--- src/rtl/mem_pipe_pkg.sv ---
// rtl/mem_pipe_pkg.sv - shared request and controller types for mem_pipe
package mem_pipe_pkg;

  typedef enum logic [1:0] {
    Op_INVALID = 2'd0,
    Op_READ    = 2'd1,
    Op_WRITE   = 2'd2
  } Op;

  typedef enum logic {
    CLEAR = 1'b0,
    READY = 1'b1
  } MemState;

  localparam int BYTE_W = 8;

endpackage

--- src/rtl/mem_rsp_pipe.sv ---
// rtl/mem_rsp_pipe.sv - read response delay line with error flag and data zeroing
module mem_rsp_pipe #(
  parameter int DATA_WIDTH   = 8,
  parameter int READ_LATENCY = 1
) (
  input  logic                  clk,
  input  logic                  rst,
  input  logic                  in_vld,
  input  logic                  in_err,
  input  logic [DATA_WIDTH-1:0] in_data,
  output logic                  rsp_vld,
  output logic                  rsp_err,
  output logic [DATA_WIDTH-1:0] rsp_data
);

  logic                  vld_q  [READ_LATENCY];
  logic                  err_q  [READ_LATENCY];
  logic [DATA_WIDTH-1:0] data_q [READ_LATENCY];

  logic                  src_vld  [READ_LATENCY];
  logic                  src_err  [READ_LATENCY];
  logic [DATA_WIDTH-1:0] src_data [READ_LATENCY];

  // Stage feeds: stage 0 takes the fresh read (data forced to 0 on error), later stages their predecessor
  always_comb begin
    src_vld[0]  = in_vld;
    src_err[0]  = in_err;
    src_data[0] = in_err ? '0 : in_data;
    for (int i = 1; i < READ_LATENCY; i++) begin
      src_vld[i]  = vld_q[i-1];
      src_err[i]  = err_q[i-1];
      src_data[i] = data_q[i-1];
    end
  end

  // Shift valid every cycle; payload only moves with a valid so the last stage holds between responses
  always_ff @(posedge clk) begin
    if (rst) begin
      for (int i = 0; i < READ_LATENCY; i++) begin
        vld_q[i]  <= 1'b0;
        err_q[i]  <= 1'b0;
        data_q[i] <= '0;
      end
    end else begin
      for (int i = 0; i < READ_LATENCY; i++) begin
        vld_q[i] <= src_vld[i];
        if (src_vld[i]) begin
          err_q[i]  <= src_err[i];
          data_q[i] <= src_data[i];
        end
      end
    end
  end

  assign rsp_vld  = vld_q[READ_LATENCY-1];
  assign rsp_err  = err_q[READ_LATENCY-1];
  assign rsp_data = data_q[READ_LATENCY-1];

endmodule

--- src/rtl/mem_pipe.sv ---
// rtl/mem_pipe.sv - self-clearing byte-writable memory with pipelined reads
module mem_pipe
  import mem_pipe_pkg::*;
#(
  parameter int DATA_WIDTH   = 8,
  parameter int DEPTH        = 64,
  parameter int ADDR_WIDTH   = 6,
  parameter int READ_LATENCY = 1
) (
  input  logic                    clk,
  input  logic                    rst,
  input  Op                       req_op,
  input  logic [ADDR_WIDTH-1:0]   req_addr,
  input  logic [DATA_WIDTH-1:0]   req_data,
  input  logic [DATA_WIDTH/8-1:0] req_be,
  output logic                    req_rdy,
  output logic                    rsp_vld,
  output logic [DATA_WIDTH-1:0]   rsp_data,
  output logic                    rsp_err
);

  localparam int NB = DATA_WIDTH / BYTE_W;
  localparam logic [ADDR_WIDTH-1:0] LAST = ADDR_WIDTH'(DEPTH - 1);

  MemState state_q, state_d;
  logic [ADDR_WIDTH-1:0] clr_ptr;
  logic [DATA_WIDTH-1:0] mem [DEPTH];
  logic accept, in_range, rd_acc, wr_acc;

  assign in_range = 32'(req_addr) < 32'(DEPTH);
  assign accept   = req_rdy && !rst && (req_op != Op_INVALID);
  assign rd_acc   = accept && (req_op == Op_READ);
  assign wr_acc   = accept && (req_op == Op_WRITE) && in_range;

  // Controller state and clear pointer; any reset restarts the sweep at word 0
  always_ff @(posedge clk) begin
    if (rst) begin
      state_q <= CLEAR;
      clr_ptr <= '0;
    end else begin
      state_q <= state_d;
      if (state_q == CLEAR) begin
        clr_ptr <= (clr_ptr == LAST) ? '0 : clr_ptr + 1'b1;
      end
    end
  end

  // Leave CLEAR once the last word is being zeroed; accept requests only in READY
  always_comb begin
    state_d = state_q;
    req_rdy = 1'b0;
    case (state_q)
      CLEAR: if (clr_ptr == LAST) state_d = READY;
      READY: req_rdy = 1'b1;
    endcase
  end

  // Storage: one word zeroed per cycle while clearing, byte-masked writes once ready
  always_ff @(posedge clk) begin
    if (!rst) begin
      if (state_q == CLEAR) begin
        mem[clr_ptr] <= '0;
      end else if (wr_acc) begin
        for (int b = 0; b < NB; b++) begin
          if (req_be[b]) mem[req_addr][b*BYTE_W +: BYTE_W] <= req_data[b*BYTE_W +: BYTE_W];
        end
      end
    end
  end

  mem_rsp_pipe #(
    .DATA_WIDTH  (DATA_WIDTH),
    .READ_LATENCY(READ_LATENCY)
  ) u_rsp_pipe (
    .clk     (clk),
    .rst     (rst),
    .in_vld  (rd_acc),
    .in_err  (!in_range),
    .in_data (mem[req_addr]),
    .rsp_vld (rsp_vld),
    .rsp_err (rsp_err),
    .rsp_data(rsp_data)
  );

endmodule

--- config.mk ---
export PLATFORM = asap7
export DESIGN_NAME = mem_pipe
export DESIGN_NICKNAME = d
export VERILOG_FILES = /design/src/rtl/mem_pipe_pkg.sv /design/src/rtl/mem_rsp_pipe.sv /design/src/rtl/mem_pipe.sv
export SDC_FILE = /design/constraint.sdc
export NUM_CORES = 1
export LEC_CHECK = 0
export ABC_CLOCK_PERIOD_IN_PS = 760
export BUFFER_PORTS_ARGS = -buffer_cell BUFx3_ASAP7_75t_R
export CAP_MARGIN = 5
export CORE_UTILIZATION = 56
export CORNER = TC
export CTS_CLUSTER_SIZE = 12
export DETAILED_ROUTE_END_ITERATION = 10
export PLACE_DENSITY_LB_ADDON = 0.12
export SLEW_MARGIN = 10
export SYNTH_ARGS = -nofsm -noshare
export SYNTH_HDL_FRONTEND = slang
export SYNTH_HIERARCHICAL = 1
export SYNTH_MINIMUM_KEEP_SIZE = 0
export SYNTH_SLANG_ARGS = --single-unit
--- constraint.sdc ---
# times in ps, capacitances in fF
create_clock -name clk -period 760 [get_ports clk]
set_clock_uncertainty 15 [all_clocks]
set_input_delay 152 -clock clk [delete_from_list [all_inputs] [get_ports clk]]
set_output_delay 152 -clock clk [all_outputs]
set_load 0.5 [all_outputs]
==> impl_metrics.json, run 1 <==
{
  "worstSkewPairLatency_ps": 102,
  "dp_hpwl_um": 5330,
  "vdd_drop_max_v": 0.00287,
  "totalWireLength_um": 8510,
  "maxCapViolations": 0,
  "diodes": 0,
  "synth_top_area_frac": 0.408,
  "finalWeightedCongestion": 0.599,
  "rows": 95,
  "synth_cell_types": 41,
  "max_freq_ghz": 1.64,
  "synthTopCellsByArea": "DFFHQNx1 41%, NAND2x1 15%, OA21x2 10%",
  "cts_num_sinks": 529,
  "m4WireLength_um": 787,
  "layout-drive-gt1-share": 0.294,
  "dpl_worst_slack_ps": 59.1,
  "io_pins": 30,
  "run_status": "completed",
  "hp-class": "reg2reg",
  "synth_seq_area_share": 0.408,
  "dieArea_sq_um": 783,
  "p_seq_frac": 0.496,
  "p_leak_uw": 0.347,
  "p_comb_frac": 0.113,
  "port_buffers": 29,
  "ys_seq_elements": 529,
  "die_h_um": 28.0,
  "cp_max_fo": 54,
  "ant_nets": 0,
  "grt_max_degree": 84,
  "final_nets": 2765,
  "rsz0062_at_grt": "false",
  "finalCriticalPeriod_ps": 611,
  "async_flop_share": 0,
  "drt_iter0_markers": 588,
  "drt-m2-wl_um": 3420,
  "max-slew-margin-rel": 0.0746,
  "root_buffer": "BUFx8",
  "setup_slack_ps": 149,
  "drv_slew": 0,
  "dpl_cell_area_sq_um": 363,
  "cp_slowest_cell": "NAND2x1",
  "yosysTopAreaCell": "DFFHQNx1",
  "synth_ff_type": "DFFHQNx1",
  "powerDensity_mw_per_mm2": 5060,
  "grt_overflow": 0,
  "start_util": 0.569,
  "dr.pass1.iters": 4,
  "die_w_um": 28.0,
  "synth_area_per_cell_sq_um": 0.130,
  "setup_viol": 0,
  "via_per_inst": 8.36,
  "hold_viol": 0,
  "final_area_sq_um": 379,
  "tightest_slew_ps": 296,
  "yosysMostFrequentCell": "NAND2x1",
  "grt_pass1_wl_um": 12600,
  "netSwitchingFraction": 0.239,
  "fin_util": 0.570,
  "post-cts-setup-buffers": 0,
  "finalCritPeriodShare": 0.804,
  "worstSetupPathType": "in2reg",
  "area_growth_pct": 0.193,
  "critPathMaxStageDelay_ps": 133,
  "vias": 25000,
  "internal_power_uw": 1460,
  "clockPowerShare": 0.391,
  "clk_path_buf_depth": 3,
  "cp_data_arrival_time_ps": 678,
  "grt_pass1_vias": 21700,
  "coreArea_sq_um": 665,
  "htreeDepth": 2,
  "grtUsageTotal": 0.127,
  "crit_path_end_kind": "flop",
  "clkTransAtPathRegs_ps": 12,
  "synth_area_sq_um": 378,
  "route.detailed.drc": 0,
  "cts_tree": "built",
  "required_ps": 827,
  "routedWlPerCell_um": 2.85,
  "yosys_warnings": 33,
  "p_switching_uw": 458,
  "syn_inst": 2912,
  "power_uw": 1920,
  "cts_made_buffers": 50,
  "crit_chain": "BUFx3 -> INVx2 -> AND2x2 -> NAND2x1 -> AO221x1 -> OA21x2",
  "tns_ps": 0,
  "cp-start-kind": "input port",
  "synth_common_cells": "655 x NAND2x1, 529 x DFFHQNx1, 372 x OA21x2",
  "wl_m3_um": 4140,
  "post_cts_resized": 0,
  "hold_buffers": 0
}
==> cells by family (layout without fill, tap and decap cells) <==
kind of cell              after synthesis  in the layout  share of synthesized area
DFF                                   529            529                      0.408
other                                   1              2                   0.000116
xor gates and xnor gates                1              1                   0.000424
and+or+nand+nor                       980            980                      0.233
buffers and inverters                 523            359                      0.102
AOI/OAI and AO/OA                     878            878                      0.256
==> registers in the layout, indices dropped and copies added, names as in the netlist <==
name / cells
u_rsp_pipe/err_q: 1
u_rsp_pipe/data_q: 8
mem: 512
clr_ptr: 6
u_rsp_pipe/vld_q: 1
state_q: 1
==> critical path, delay by kind of cell <==
family,cells,cell delay [ps]
compound gates,2,165
buf+inv,2,92
simple gates,2,240
==> layout make-up <==
type	instances	area, sq um
flip-flops and latches	529	154
clock buffers	51	15.4
multi-input cells	1859	185
repair buffers	52	5.10
tie cells	2	0.0875
inverters	252	11.1
clock inverters	4	0.816
fillers	3286	286
well taps	238	6.94
==> power groups by stage <==
stage	clock [uW]	combinational, uW	sequential, uW
2_1_floorplan	0	195	966
3_3_place_gp	0	212	970
3_5_place_dp	0	214	970
4_1_cts	754	215	951
5_1_grt	780	226	953
6_report	751	217	950
==> path summary, 6_finish.rpt <==
kind / start / slack, ps / cells after the start / to
hold / removal: mem[8][2] / 37 / 1 / mem[8][2]
setup reg to reg: state_q / 254 / 5 / mem[38][7]
hold reg to reg: mem[8][2] / 37 / 1 / mem[8][2]
setup / recovery: req_addr[1] / 149 / 6 / mem[45][7]
==> cells in the final DEF, fill, tap and decap left out, types with 7 or more instances in the layout <==
cell type and count:
OA21x2 372, OAI21x1 41, OR5x1 43, DFFHQNx1 529, INVx1 249, BUFx3 43
NAND2x1 655, AO211x2 19, OR2x2 12, BUFx6f 8, AO21x1 142, OR4x1 43
AND2x2 29, NOR2x1 136, AND4x1 7, AO221x1 17, BUFx16f 45, AO32x1 13
AND3x1 28, AO33x2 13, OR3x1 18, OA211x2 235
==> through the flow <==
step,hold WS [ps],instances
global route,38.2,2987
floorplan,35.3,2913
detailed placement,37.3,2932
finish,36.8,2987
CTS,37.4,2987
global placement,36.8,2932
==> per-layer routing <==
metal  vias up  track usage  part of all wire
M2       14000        0.309              0.40
M3        1431        0.259              0.49
M6           0            0                 0
M7           -            0                 0
M1        9414            -                 -
M5           4       0.0197             0.019
M4         152       0.0259             0.092
(Power assumes the default switching activity.)
==> run 2: changes to the inputs <==
--- a/config.mk
+++ b/config.mk
@@ -5,7 +5,7 @@
 export SDC_FILE = /design/constraint.sdc
 export NUM_CORES = 1
 export LEC_CHECK = 0
-export ABC_CLOCK_PERIOD_IN_PS = 760
+export ABC_CLOCK_PERIOD_IN_PS = 560
 export BUFFER_PORTS_ARGS = -buffer_cell BUFx3_ASAP7_75t_R
 export CAP_MARGIN = 5
 export CORE_UTILIZATION = 56
==> constraint.sdc (replaced) <==
# times in ps, capacitances in fF
create_clock -name clk -period 560 [get_ports clk]
set_clock_uncertainty 15 [all_clocks]
set_input_delay 112 -clock clk [delete_from_list [all_inputs] [get_ports clk]]
set_output_delay 112 -clock clk [all_outputs]
set_load 0.5 [all_outputs]
==> run 2 against run 1 <==
Compared with the run above: wire length down 1.7%; sequential share of layout area down 0.53 points; critical path depth down 1; final area up 1.3%; first-iteration DRC count up 2.9%; via count up 0.61%; sequential cell count unchanged; non-clock buffer count up 46; critical endpoint unchanged; largest cell class unchanged; die area unchanged.
==> impl_metrics.json, run 2 (synthesis gave the netlist of run 1 again) <==
{
  "route.detailed.drc": 0,
  "start_util": 0.569,
  "die_w_um": 28.0,
  "r2r_setup_slack_ps": 78,
  "final_nets": 2811,
  "dpl_cell_area_sq_um": 368,
  "tightest_slew_ps": 194,
  "clkTransAtPathRegs_ps": 13,
  "m4WireLength_um": 834,
  "cp_data_arrival_time_ps": 550,
  "cp_slowest_cell": "AO221x1",
  "min_to": "clr_ptr[0]",
  "worstSetupPathType": "reg2reg",
  "grtUsageTotal": 0.125,
  "max_freq_ghz": 2.08,
  "routedWlPerCell_um": 2.76,
  "diodes": 0,
  "p_seq_frac": 0.496,
  "largest_register_ff_count": 512,
  "setup_viol": 0,
  "cts_tree": "built",
  "grt_pass1_vias": 21900,
  "max-slew-margin-rel": 0.394,
  "final_common_cell": "NAND2x1",
  "io_pins": 30,
  "n_fill_cell": 3322,
  "dp_cells": 2978,
  "rsz0062_at_grt": "false",
  "post_cts_resized": 0,
  "grt_max_degree": 83,
  "crit_chain": "NOR2x2 -> AND3x2 -> NAND2x1 -> AO221x1 -> OA21x2",
  "totalWireLength_um": 8370,
  "rr_worst_depth": 5,
  "critPathMaxStageDelay_ps": 116,
  "rows": 95,
  "maxCapViolations": 0,
  "run_status": "completed",
  "r2r-start": "state_q",
  "ant_nets": 0,
  "hold_viol": 0,
  "clockPowerShare": 0.390,
  "root_buffer": "BUFx8",
  "final_cell_mix": "655 x NAND2x1, 529 x DFFHQNx1, 372 x OA21x2",
  "crit_start": "state_q",
  "hold_buffers": 0,
  "finalWeightedCongestion": 0.604,
  "wl_m3_um": 4080,
  "crit_path_end_kind": "flop",
  "post-cts-setup-buffers": 0,
  "p_comb_frac": 0.114,
  "dp_hpwl_um": 5490,
  "internal_power_uw": 1980,
  "cp-start-kind": "flop",
  "powerDensity_mw_per_mm2": 6770,
  "area_growth_pct": 1.50,
  "hold_depth": 2,
  "clk_path_buf_depth": 3,
  "power_uw": 2600,
  "worstSkewPairLatency_ps": 104,
  "vdd_drop_max_v": 0.00466,
  "coreArea_sq_um": 665,
  "cp_top_family": "simple AND/OR/NAND/NOR gates",
  "cp.buffers_inverters": 0,
  "top_register": "mem",
  "netSwitchingFraction": 0.237,
  "hp-class": "in2reg",
  "dpl_worst_slack_ps": 39.7,
  "p_leak_uw": 0.358,
  "tns_ps": 0,
  "drv_slew": 0,
  "cts_made_buffers": 50,
  "p_switching_uw": 616,
  "stdcell_count": 3033,
  "die_h_um": 28.0,
  "dieArea_sq_um": 783,
  "htreeDepth": 2,
  "top_regs": "mem (512), u_rsp_pipe/data_q (8), clr_ptr (6)",
  "setup_slack_ps": 78.3,
  "final_area_sq_um": 384,
  "vias": 25100,
  "required_ps": 629,
  "port_buffers": 29,
  "drt-m2-wl_um": 3280,
  "cp_max_fo": 30,
  "via_per_inst": 8.28,
  "min_from": "rst",
  "cts_num_sinks": 529,
  "grt_pass1_wl_um": 12500,
  "regToRegEndpoint": "mem[45][7]",
  "dr.pass1.iters": 4,
  "finalCriticalPeriod_ps": 482,
  "layout-drive-gt1-share": 0.306,
  "finalCritPeriodShare": 0.860,
  "grt_overflow": 0,
  "drt_iter0_markers": 605
}
-- run 2: metrics by stage --
step	hold WS, ps	utilization
floorplan	35.3	-
global placement	36.5	0.553
detailed placement	37.0	0.553
CTS	13.2	0.577
global route	13.6	0.577
finish	18.7	0.577
-- run 2: how the worst max path moves through the flow --
stage	end	slack, ps	cells past startpoint
5_1_grt	mem[43][7]	69	5
4_1_cts	mem[43][7]	93	5
2_1_floorplan	u_rsp_pipe/data_q[0][1]	160	9
3_5_place_dp	mem[43][7]	40	7
3_3_place_gp	mem[43][7]	43	7
6_report	mem[45][7]	78	5
-- run 2: final cells by class --
cell class,count,area [sq um],area share
multi-input combinational,1859,185,0.482
sequential,529,154,0.402
clock buffer,51,15.4,0.0401
inverter,252,11.1,0.0289
timing repair buffer,98,10.1,0.0262
tap,238,6.94,0.0181
clock inverter,4,0.816,0.00213
tie,2,0.0875,0.000228
-- run 2: per-layer routing --
| layer | GRT usage | vias up | part of all wire |
|---|---|---|---|
| M1 | - | 9507 | - |
| M2 | 0.301 | 14000 | 0.39 |
| M3 | 0.255 | 1418 | 0.49 |
| M4 | 0.0302 | 143 | 0.10 |
| M5 | 0.0211 | 4 | 0.020 |
| M6 | 0 | 0 | 0.00072 |
| M7 | 0 | - | 0 |
-- run 2: power by group through the flow --
stage | clock network, uW | registers [uW] | logic (uW)
after CTS | 1020 | 1290 | 294
after detailed placement | 0 | 1320 | 292
final | 1010 | 1290 | 296
after global routing | 1060 | 1290 | 309
after floorplan | 0 | 1310 | 264
after global placement | 0 | 1320 | 290
==> run 3: changes to the inputs <==
--- a/config.mk
+++ b/config.mk
@@ -7,9 +7,9 @@
 export LEC_CHECK = 0
 export ABC_CLOCK_PERIOD_IN_PS = 560
 export BUFFER_PORTS_ARGS = -buffer_cell BUFx3_ASAP7_75t_R
-export CAP_MARGIN = 5
 export CORE_UTILIZATION = 56
 export CORNER = TC
+export CTS_BUF_LIST = BUFx4_ASAP7_75t_R BUFx8_ASAP7_75t_R BUFx16f_ASAP7_75t_R
 export CTS_CLUSTER_SIZE = 12
 export DETAILED_ROUTE_END_ITERATION = 10
 export PLACE_DENSITY_LB_ADDON = 0.12
==> run 3 against run 2 <==
Compared with the run above: combinational power is essentially flat; final area is essentially flat; clock-buffer cell count is the same; worst setup slack is the same; register-to-register slack is essentially flat; global-route usage is the same; worst hold slack is the same; sequential cell count is the same; critical endpoint unchanged; largest cell class unchanged; highest routed layer unchanged.
==> impl_metrics.json, run 3 (synthesis gave the netlist of run 1 again) <==
{
  "top_usage_layer": "M2",
  "max_freq_ghz": 2.08,
  "dieArea_sq_um": 783,
  "hold_buffers": 0,
  "routedWlPerCell_um": 2.76,
  "top_regs": "mem (512), u_rsp_pipe/data_q (8), clr_ptr (6)",
  "area_growth_pct": 1.51,
  "r2r_setup_slack_ps": 78,
  "tns_ps": 0,
  "totalWireLength_um": 8370,
  "io_pins": 30,
  "grt_max_degree": 83,
  "clk_path_buf_depth": 3,
  "grt_use_m2": 0.301,
  "crit_start": "state_q",
  "dr.pass1.iters": 4,
  "p_switching_uw": 616,
  "setup_viol": 0,
  "dpl_worst_slack_ps": 39.7,
  "required_ps": 629,
  "post-cts-setup-buffers": 0,
  "grtUsageTotal": 0.125,
  "via_per_inst": 8.28,
  "use_m3": 0.255,
  "finalCriticalPeriod_ps": 482,
  "drv_slew": 0,
  "netSwitchingFraction": 0.237,
  "worstSkewPairLatency_ps": 104,
  "cts_num_sinks": 529,
  "p_leak_uw": 0.358,
  "clockPowerShare": 0.390,
  "grt_overflow": 0,
  "grt_pass1_vias": 21900,
  "power_uw": 2600,
  "diodes": 0,
  "dpl_cell_area_sq_um": 368,
  "m4_usage": 0.0302,
  "powerDensity_mw_per_mm2": 6780,
  "setup_slack_ps": 78.3,
  "vdd_drop_max_v": 0.00466,
  "rows": 95,
  "top_register": "mem",
  "cts_made_buffers": 50,
  "die_w_um": 28.0,
  "regToRegEndpoint": "mem[45][7]",
  "internal_power_uw": 1980,
  "ant_nets": 0,
  "clkTransAtPathRegs_ps": 13,
  "cp-start-kind": "flop",
  "start_util": 0.569,
  "final_area_sq_um": 384,
  "hold_viol": 0,
  "final_nets": 2811,
  "cp_data_arrival_time_ps": 550,
  "post_cts_resized": 0,
  "rsz0062_at_grt": "false",
  "layout-drive-gt1-share": 0.306,
  "grt_pass1_wl_um": 12500,
  "port_buffers": 29,
  "route.detailed.drc": 0,
  "p_seq_frac": 0.496,
  "finalWeightedCongestion": 0.604,
  "max-slew-margin-rel": 0.394,
  "tightest_slew_ps": 194,
  "run_status": "completed",
  "final_cell_mix": "655 x NAND2x1, 529 x DFFHQNx1, 372 x OA21x2",
  "htreeDepth": 2,
  "vias": 25100,
  "root_buffer": "BUFx8",
  "maxCapViolations": 0,
  "setup.worst_path.end": "mem[45][7]",
  "final_common_cell": "NAND2x1",
  "cts_tree": "built",
  "rr_worst_depth": 5,
  "crit_path_end_kind": "flop",
  "dp_cells": 2978,
  "stdcell_count": 3033,
  "coreArea_sq_um": 665,
  "dp_hpwl_um": 5490,
  "worstSetupPathType": "reg2reg",
  "drt_iter0_markers": 605,
  "largest_register_ff_count": 512,
  "die_h_um": 28.0,
  "finalCritPeriodShare": 0.860,
  "cp_max_fo": 30,
  "r2r-start": "state_q",
  "p_comb_frac": 0.114,
  "hp-class": "in2reg"
}
-- run 3: cell types whose count changed in the layout (fill, tap and decap cells not counted) --
cell	delta
BUFx4	+1
BUFx2	-1
-- run 3: layout make-up --
class	count	area, sq um
Fill cell	3321	281
Tie cell	2	0.0875
Clock inverter	4	0.816
Inverter	252	11.1
Sequential cell	529	154
Timing Repair Buffer	98	10.1
Tap cell	238	6.94
Multi-Input combinational cell	1859	185
Clock buffer	51	15.4
-- run 3: metrics by stage --
| step | utilization | hold WS [ps] |
|---|---|---|
| detailed placement | 0.553 | 37.0 |
| CTS | 0.577 | 13.2 |
| finish | 0.577 | 18.7 |
| global placement | 0.553 | 36.5 |
| global route | 0.577 | 13.6 |
| floorplan | - | 35.3 |
-- run 3: metal layers --
layer | share of wire | routed length (um) | vias up
M6 | 0.00072 | 6 | 0
M5 | 0.020 | 171 | 4
M7 | 0 | 0 | -
M4 | 0.10 | 834 | 143
M3 | 0.49 | 4080 | 1418
M2 | 0.39 | 3280 | 14000
M1 | - | - | 9507
-- run 3: worst max-delay path, stage by stage, from the launching register on --
cell,delay [ps]
DFFHQNx1,83
NOR2x2,33
AND3x2,67
NAND2x1,84
AO221x1,116
OA21x2,48
-- run 3: power groups by stage --
| stage | registers, uW | clock network [uW] | logic, uW |
|---|---|---|---|
| global placement | 1320 | 0 | 290 |
| CTS | 1290 | 1020 | 294 |
| finish | 1290 | 1010 | 296 |
| detailed placement | 1320 | 0 | 292 |
| floorplan | 1310 | 0 | 264 |
| global route | 1290 | 1060 | 309 |
-- run 3: how the worst min path moves through the flow --
stage	from	to	slack, ps	depth (start not counted)
2_1_floorplan	mem[8][0]	mem[8][0]	35	1
3_3_place_gp	mem[8][7]	mem[8][7]	37	1
3_5_place_dp	mem[8][6]	mem[8][6]	37	1
4_1_cts	rst	clr_ptr[0]	13	2
5_1_grt	rst	clr_ptr[0]	14	2
6_report	rst	clr_ptr[0]	19	2
